`src/rtl/parking_lot_main.sv`:
```
// Parking-lot occupancy counter.
// Two active-low light barriers (A outer, B inner) are synchronized, and the
// order in which they are blocked is decoded into one entry or one exit
// event. The count saturates at both ends.
module parking_lot_main #(
  parameter int WIDTH       = 3,
  parameter int MAX_COUNT   = 7,
  parameter int SYNC_STAGES = 2
) (
  input  logic             clk,
  input  logic             reset,
  input  logic             sensor_a,
  input  logic             sensor_b,
  output logic [WIDTH-1:0] count
);

  localparam logic [WIDTH-1:0] MAX_C = WIDTH'(MAX_COUNT);
  localparam logic [WIDTH-1:0] ONE   = WIDTH'(1);

  typedef enum logic [2:0] {
    IDLE = 3'd0,
    IN1  = 3'd1,
    IN2  = 3'd2,
    IN3  = 3'd3,
    OUT1 = 3'd4,
    OUT2 = 3'd5,
    OUT3 = 3'd6,
    ERR  = 3'd7
  } state_t;

  logic [SYNC_STAGES-1:0] sync_a;
  logic [SYNC_STAGES-1:0] sync_b;
  logic [1:0]             ab;
  state_t                 state;
  state_t                 state_nxt;
  logic                   entry_ev;
  logic                   exit_ev;

  // Increment that holds at the ceiling instead of wrapping.
  function automatic logic [WIDTH-1:0] sat_inc(input logic [WIDTH-1:0] c);
    if (c >= MAX_C) return MAX_C;
    return c + ONE;
  endfunction

  // Decrement that holds at zero instead of wrapping.
  function automatic logic [WIDTH-1:0] sat_dec(input logic [WIDTH-1:0] c);
    if (c == '0) return '0;
    return c - ONE;
  endfunction

  // Synchronizer chains; reset loads "clear" so no false blocking is seen.
  always_ff @(posedge clk) begin
    if (!reset) begin
      sync_a <= '1;
      sync_b <= '1;
    end else begin
      sync_a <= {sync_a[SYNC_STAGES-2:0], sensor_a};
      sync_b <= {sync_b[SYNC_STAGES-2:0], sensor_b};
    end
  end

  assign ab = {sync_a[SYNC_STAGES-1], sync_b[SYNC_STAGES-1]};

  // FSM state register; reset discards any half-finished passage.
  always_ff @(posedge clk) begin
    if (!reset) state <= IDLE;
    else        state <= state_nxt;
  end

  // Next-state decode of the blocking sequence; events fire on leaving IN3/OUT3.
  always_comb begin
    state_nxt = state;
    entry_ev  = 1'b0;
    exit_ev   = 1'b0;
    case (state)
      IDLE: begin
        case (ab)
          2'b11:   state_nxt = IDLE;
          2'b01:   state_nxt = IN1;
          2'b10:   state_nxt = OUT1;
          default: state_nxt = ERR;
        endcase
      end
      IN1: begin
        case (ab)
          2'b01:   state_nxt = IN1;
          2'b00:   state_nxt = IN2;
          2'b11:   state_nxt = IDLE;
          default: state_nxt = ERR;
        endcase
      end
      IN2: begin
        case (ab)
          2'b00:   state_nxt = IN2;
          2'b10:   state_nxt = IN3;
          2'b01:   state_nxt = IN1;
          default: state_nxt = ERR;
        endcase
      end
      IN3: begin
        case (ab)
          2'b10:   state_nxt = IN3;
          2'b00:   state_nxt = IN2;
          2'b11: begin
            state_nxt = IDLE;
            entry_ev  = 1'b1;
          end
          default: state_nxt = ERR;
        endcase
      end
      OUT1: begin
        case (ab)
          2'b10:   state_nxt = OUT1;
          2'b00:   state_nxt = OUT2;
          2'b11:   state_nxt = IDLE;
          default: state_nxt = ERR;
        endcase
      end
      OUT2: begin
        case (ab)
          2'b00:   state_nxt = OUT2;
          2'b01:   state_nxt = OUT3;
          2'b10:   state_nxt = OUT1;
          default: state_nxt = ERR;
        endcase
      end
      OUT3: begin
        case (ab)
          2'b01:   state_nxt = OUT3;
          2'b00:   state_nxt = OUT2;
          2'b11: begin
            state_nxt = IDLE;
            exit_ev   = 1'b1;
          end
          default: state_nxt = ERR;
        endcase
      end
      ERR: begin
        if (ab == 2'b11) state_nxt = IDLE;
        else             state_nxt = ERR;
      end
      default: state_nxt = IDLE;
    endcase
  end

  // Occupancy register, updated on the same edge the FSM leaves IN3/OUT3.
  always_ff @(posedge clk) begin
    if (!reset)        count <= '0;
    else if (entry_ev) count <= sat_inc(count);
    else if (exit_ev)  count <= sat_dec(count);
  end

endmodule

```
`config.mk`:
```
export PLATFORM = ihp-sg13g2
export DESIGN_NAME = parking_lot_main
export DESIGN_NICKNAME = d
export VERILOG_FILES = /design/src/rtl/parking_lot_main.sv
export SDC_FILE = /design/constraint.sdc
export NUM_CORES = 1
export LEC_CHECK = 0
export BUFFER_PORTS_ARGS = -buffer_cell sg13g2_buf_4
export CAP_MARGIN = 30
export CELL_PAD_IN_SITES_DETAIL_PLACEMENT = 1
export CELL_PAD_IN_SITES_GLOBAL_PLACEMENT = 1
export CORE_AREA = 20 20 83 86
export CTS_BUF_LIST = sg13g2_buf_8
export CTS_CLUSTER_DIAMETER = 40
export CTS_CLUSTER_SIZE = 7
export DETAILED_ROUTE_END_ITERATION = 7
export DIE_AREA = 0 0 103 106
export PLACE_DENSITY = 0.66
export SKIP_CTS_REPAIR_TIMING = 1
export SLEW_MARGIN = 20
export SYNTH_ARGS = -nofsm -noshare
export SYNTH_HDL_FRONTEND = slang
export SYNTH_SLANG_ARGS = --single-unit
```
`constraint.sdc`:
```
create_clock -name clk -period 1.2 [get_ports clk]
set_input_delay 0.24 -clock clk [delete_from_list [all_inputs] [get_ports clk]]
set_output_delay 0.24 -clock clk [all_outputs]
set_load 0.005 [all_outputs]
```
==> results by group, run 1 <==
Clocking
  • TritonCTS buffer count: 3
  • Clk root buf: buf_8
  • Clock Latency Late Sink: 120 ps
  • Longest Clk Path Bufs: 2
  • CTS tree: done
  • H-tree depth: 1
  • Clock sinks: 10
  • Clock transition at path regs: 30 ps

Setup path
  • CP Max Fanout: 8
  • CP Cell Sequence: and3_1 -> and3_1 -> a21oi_1 -> a221oi_1
  • CP Data Arrival Time: 990 ps
  • Most used cell, CP: and3_1
  • Critical Path Slowest Stage Cell: dfrbpq_1
  • Critical path type: reg -> reg
  • Worst Path Required: 1190 ps
  • Worst path top cell family by delay: simple AND/OR/NAND/NOR gates
  • Sum of buffers and inverters on the critical path: 0
  • Worst Setup SP: sync_b[1]$_SDFF_PN1_
  • Reg-to-reg critical path startpoint: sync_b[1]$_SDFF_PN1_
  • Crit path capture type: flop
  • Slowest cell delay on critical path: 260 ps
  • Startpoint class of the critical path: flop

Global route
  • Total grt overflow: 0
  • Vias in the first global route: between 600 and 700
  • Largest net degree at the start of global routing: 9
  • Metal4 Use GR: 0%
  • Metal2 Use GR: 8.51%
  • First-pass GRT wire length: ~3600 um
  • Gr usage total: 3.01%
  • Initial antenna violation count: 0
  • Metal3 global-route usage: 4.18%
  • Gr busiest metal: Metal2

Placed design
  • GP Congestion: 0.473
  • Port buffer count: 6
  • Placement Setup Slack: between 200 and 250 ps
  • HPWL after DPL: 1580 um

Layout
  • Fraction of final layout cells sized beyond drive strength 1: 10.5%
  • Number of diodes: 0
  • Area delta synth->final: 14.2%
  • Nets: 101
  • Final core utilization: 35.5%
  • Layout fillers: roughly 290

Die
  • Tap Cells: 0
  • Die height: around 110 um
  • Initial Util: 31.1%
  • Core area: 3770 um2
  • Die ar.: between 10000 and 15000 um2
  • Row count: 16
  • Die W: 103 um
  • I/O pin cnt: 7

Timing
  • Max-fanout violation count: 0
  • Final Max Slew Viols: 0
  • Worst Tran Pin Value: 160 ps
  • Final Hold Fails: 0
  • Tmin final: 1000 ps
  • Final setup margin: 200 ps
  • Setup Viol. Count Final: 0
  • RSZ-0062 raised after global routing: no
  • Worst Skew: 0.669 ps
  • FMAX: 1000 MHz
  • Setup TNS Final: 0 ps
  • Slew HR: between 90% and 100%
  • Crit share post-route: 83.3%

Synthesis
  • Flop and latch count out of synthesis: 10
  • Top FF cell, synth: dfrbpq_1
  • Fraction of the yosys area taken by sequential cells: 41.8%
  • Post-Synthesis Cells: 78
  • Cell Area, Synth: 1170 um2
  • Synth top area cells: dfrbpq_1 (42%), o21ai_1 (8.5%), buf_8 (6.0%), nand2b_1 (5.4%), a22oi_1 (4.6%)
  • Count leader, synth: o21ai_1
  • Post-synthesis average cell area: 15.0 um2
  • Synthesis warning total: 1
  • Cell type with the largest total area after synthesis: dfrbpq_1
  • Top cells by count, synth: o21ai_1 (11), dfrbpq_1 (10), nand2b_1 (7)
  • Post-synth top area share: 41.8%
  • Cell variety after synth: 23

Route
  • Drt pass-1 iters: 4
  • Wl on Metal2: 1200 um
  • Routed length on Metal4: 20 um
  • Total Wirelength: about 2000 um
  • Metal3 wire len: 806 um
  • Wirelength per Cell: 21.3 um
  • DR vias: 549
  • ANT nets after route: 0
  • Initial drt markers: 16
  • Number of vias per cell: 5.78
  • DRC errors left: 0

Power
  • Power, Total: 0.000812 W
  • Clock power share: 33.7%
  • Pleak: 147 nW
  • Worst VDD drop: 0.0116 V
  • Logic pwr share: 9.1%
  • Net Switching: 0.000139 W
  • Pwr/cell area: 606 nW/um2
  • Internal power: between 0.0006 and 0.0007 W
  • Sw Ratio: 17.1%
  • Flop pwr share: between 50% and 60%

Status
  • Outcome: finished clean

Job
  • Max Cap Violations: 0

Min path
  • Worst hold-check path type: reg -> reg
  • Worst Hold Launch: sync_b[0]$_SDFF_PN1_
[per-layer routing]
metal	vias up	part of all wire, %
Metal5	-	0
Metal4	0	0.99
Metal3	8	40
Metal2	238	59
Metal1	303	-
[worst reg2reg max path, delay by kind of cell, from the launching register on]
kind | cells | stage delay [ps]
simple gates | 2 | 420
compound gates | 2 | 170
flops | 1 | 260
[through the flow]
step                      hold WS, ps  cell area (um2)  instances
final                             267             1340         95
after detailed placement          262             1270         92
after global placement            260             1270         92
after floorplan                   253             1240         87
after CTS                         271             1340         95
after global routing              283             1340         95
[sequential cells by signal, summed over array words and instances, names as in the netlist]
register and flops:
count 3, state 3, sync_a 2, sync_b 2
[power groups by stage]
stage	clock network, W	registers [W]	logic, W
2_1_floorplan	0	0.000463	0.0000687
3_3_place_gp	0	0.000468	0.0000721
3_5_place_dp	0	0.000468	0.0000740
4_1_cts	0.000284	0.000464	0.0000743
5_1_grt	0.000297	0.000466	0.0000851
6_report	0.000274	0.000465	0.0000738
[path summary, 6_finish.rpt]
path	end	cells after the start	slack, ps
setup / recovery	count[1]$_SDFFE_PN0P_	4	200
hold / removal	sync_b[1]$_SDFF_PN1_	1	270
setup reg to reg	count[1]$_SDFFE_PN0P_	4	200
hold reg to reg	sync_b[1]$_SDFF_PN1_	1	270
[cell families after synthesis]
logic type / after synthesis / synth area share (%)
simple gates: 29 / 24.2
compound gates: 23 / 19.6
buf+inv: 13 / 11.3
flops: 10 / 41.8
xor+xnor: 2 / 2.48
other cells: 1 / 0.619
[layout by cell type, fill, tap and decap left out]
master | Yosys | final
a221oi_1 | 1 | 1
nor2b_2 | 1 | 1
nor3_1 | 1 | 1
nand2b_1 | 7 | 7
dfrbpq_1 | 10 | 10
nor2_1 | 4 | 4
inv_1 | 6 | 6
and3_1 | 2 | 2
nor2b_1 | 1 | 1
a22oi_1 | 5 | 5
buf_4 | 0 | 6
nand2_1 | 1 | 1
buf_8 | 3 | 3
xor2_1 | 1 | 1
xnor2_1 | 1 | 1
tiehi | 1 | 10
a21o_1 | 2 | 2
and2_1 | 3 | 3
a21oi_1 | 4 | 4
o21ai_1 | 11 | 11
buf_1 | 4 | 6
nand3b_1 | 3 | 3
nand4_1 | 4 | 4
nand3_1 | 2 | 2
[area by class of cell]
type                            instances  area [um2]  share of cell area, %
Sequential cell                        10         490                   36.6
Timing Repair Buffer                   12         131                   9.76
Tie cell                               10        72.6                   5.42
Clock buffer                            3        70.8                   5.28
Multi-Input combinational cell         54         543                   40.5
Inverter                                6        32.7                   2.44
Note: power is estimated with default switching activity, not from simulation.
==> run 2: changes to the inputs <==
Settings changed: ABC_AREA set to 1, PLACE_DENSITY 0.66 to 0.65.
Clock period 1.2 ns to 0.85 ns, I/O delays scaled along.
==> run 2 against run 1 <==
  * First-iteration DRC count up 94%
  * Cell count increased by 15%
  * Clock skew increased by 1.3 ps
  * Die area stayed put
  * Synthesized cell count unchanged
  * Flip-flop and latch count is the same
  * Hold slack worse by 59 ps
  * Design area increased by 6.8%
  * Total power up 34%
  * Non-clock buffer count up 7
  * Critical endpoint unchanged
==> results by group, run 2 <==
Status
  • Outcome: finished clean

Route
  • Wirelength per Cell: 18.1 um
  • DRC errors left: 0
  • ANT nets after route: 0
  • Initial drt markers: 31
  • Number of vias per cell: 5.10
  • DR vias: 556
  • Drt pass-1 iters: 4
  • Total Wirelength: slightly below 2000 um

Placed design
  • HPWL after DPL: approximately 1700 um
  • Placement Setup Slack: -0.906 ps
  • Port buffer count: 6
  • Post-DP Area: ~1300 um2
  • GP Congestion: 0.493

Clocking
  • Clk root buf: buf_8
  • CTS tree: done
  • TritonCTS buffer count: 3
  • Clock Latency Late Sink: 120 ps
  • H-tree depth: 1
  • Clock sinks: 10
  • Clock transition at path regs: 30 ps
  • Longest Clk Path Bufs: 2

Timing
  • Setup TNS Final: 0 ps
  • Max-fanout violation count: 0
  • Hold slack: 208 ps
  • Crit share post-route: 97.2%
  • Final Hold Fails: 0
  • Worst Tran Pin Value: 174 ps
  • RSZ-0062 raised after global routing: yes
  • Tmin final: 826 ps
  • Slew HR: 93.0%
  • Setup Viol. Count Final: 0
  • Final setup margin: about 24 ps
  • FMAX: 1210 MHz
  • Final Max Slew Viols: 0
  • Worst Skew: between 1.5 and 2 ps

Layout
  • Most frequent cells in the layout: nand2_1 (12), buf_1 (11), nor2_1 (10), tiehi (10)
  • Final Instance Area: around 1400 um2
  • Fraction of final layout cells sized beyond drive strength 1: 26.6%
  • Final core utilization: 37.9%
  • Commonest non-fill, non-tap cell in the layout: nand2_1
  • Number of diodes: 0
  • Top flop regs: count x3, state x3
  • Area delta synth->final: 32.0%
  • Nets: 115

Setup path
  • CP Max Fanout: 4
  • Worst Path Required: 860 ps
  • Critical path type: reg -> reg
  • Crit path capture type: flop
  • CP Data Arrival Time: 830 ps
  • Startpoint class of the critical path: flop

Synthesis
  • Post-synthesis average cell area: 13.9 um2
  • Post-Synthesis Cells: 78
  • Cell Area, Synth: 1080 um2
  • Cell variety after synth: 21
  • Post-synth top area share: 45.2%
  • Flop and latch count out of synthesis: 10
  • Cell type with the largest total area after synthesis: dfrbpq_1
  • Fraction of the yosys area taken by sequential cells: 45.2%
  • Count leader, synth: nand2_1
  • Top cells by count, synth: nand2_1 (12), nor2_1 (11), dfrbpq_1 (10)
  • Synth top area cells: dfrbpq_1 (45%), nand2_1 (8.0%), nor2_1 (7.4%), nand2_2 (6.0%), nand2b_1 (5.0%)
  • Synthesis warning total: 1
  • Top FF cell, synth: dfrbpq_1

Power
  • Pleak: 143 nW
  • Worst VDD drop: 0.00621 V
  • Pwr/cell area: approximately 760 nW/um2

Die
  • Die height: 106 um
  • Initial Util: 28.7%
  • Tap Cells: 0
  • Die W: 103 um
  • Row count: 16
  • Core area: between 3000 and 4000 um2
  • Die ar.: approximately 11000 um2
  • I/O pin cnt: 7

Job
  • Max Cap Violations: 0

Global route
  • First-pass GRT wire length: 3210 um
  • Vias in the first global route: 604
  • Initial antenna violation count: 0
  • Gr usage total: 2.61%
  • Total grt overflow: 0
  • Largest net degree at the start of global routing: 8

Min path
  • Worst hold-check path type: in -> reg
==> run 2: cell families after synthesis <==
kind of cell | share of synthesized area (%)
compound gates | 7.87
flops | 45.2
other cells | 0.670
buf+inv | 5.86
xor+xnor | 1.34
simple gates | 39.0
==> run 2: worst max-delay path, cell delays in order, from the launching register on <==
cell,delay (ps)
dfrbpq_1,200
nor2_1,100
inv_1,60
nor2_1,90
nor2_1,50
nand2_1,40
nand3_1,70
nor2b_1,60
nor2_1,40
==> run 2: layout make-up <==
class | instances | area (um2)
inverters | 8 | 63.5
clock buffers | 3 | 70.8
fillers | 287 | 2340
flip-flops and latches | 10 | 497
tie cells | 10 | 72.6
multi-input cells | 59 | 541
repair buffers | 19 | 185
==> run 2: metal layers <==
metal   up-vias  GRT usage (%)  routed length [um]
Metal1      312              -                   -
Metal5        -              0                   0
Metal2      240           6.25                1070
Metal4        0              0                  10
Metal3        4           4.44                 887
==> run 2: metrics by stage <==
step	total power [W]	std cells
finish	0.00109	109
global route	0.00113	109
detailed placement	0.000713	106
CTS	0.00110	109
floorplan	0.000687	87
global placement	0.000711	106
==> run 2: where the power goes <==
part | switching, W | total (W) | internal, W
Combinational | 0.0000387 | 0.0000692 | 0.0000306
Sequential | 0.00000700 | 0.000645 | 0.000638
Clock | 0.000116 | 0.000376 | 0.000259
==> run 2: path summary, 6_finish.rpt <==
kind / from / end / slack [ps] / cells after the start
worst max register to register: count[1]$_SDFFE_PN0P_ / count[1]$_SDFFE_PN0P_ / 20 / 8
worst min-delay path: sensor_b / sync_b[0]$_SDFF_PN1_ / 210 / 2
worst min register to register: sync_b[0]$_SDFF_PN1_ / sync_b[1]$_SDFF_PN1_ / 270 / 1
worst max-delay path: count[1]$_SDFFE_PN0P_ / count[1]$_SDFFE_PN0P_ / 20 / 8
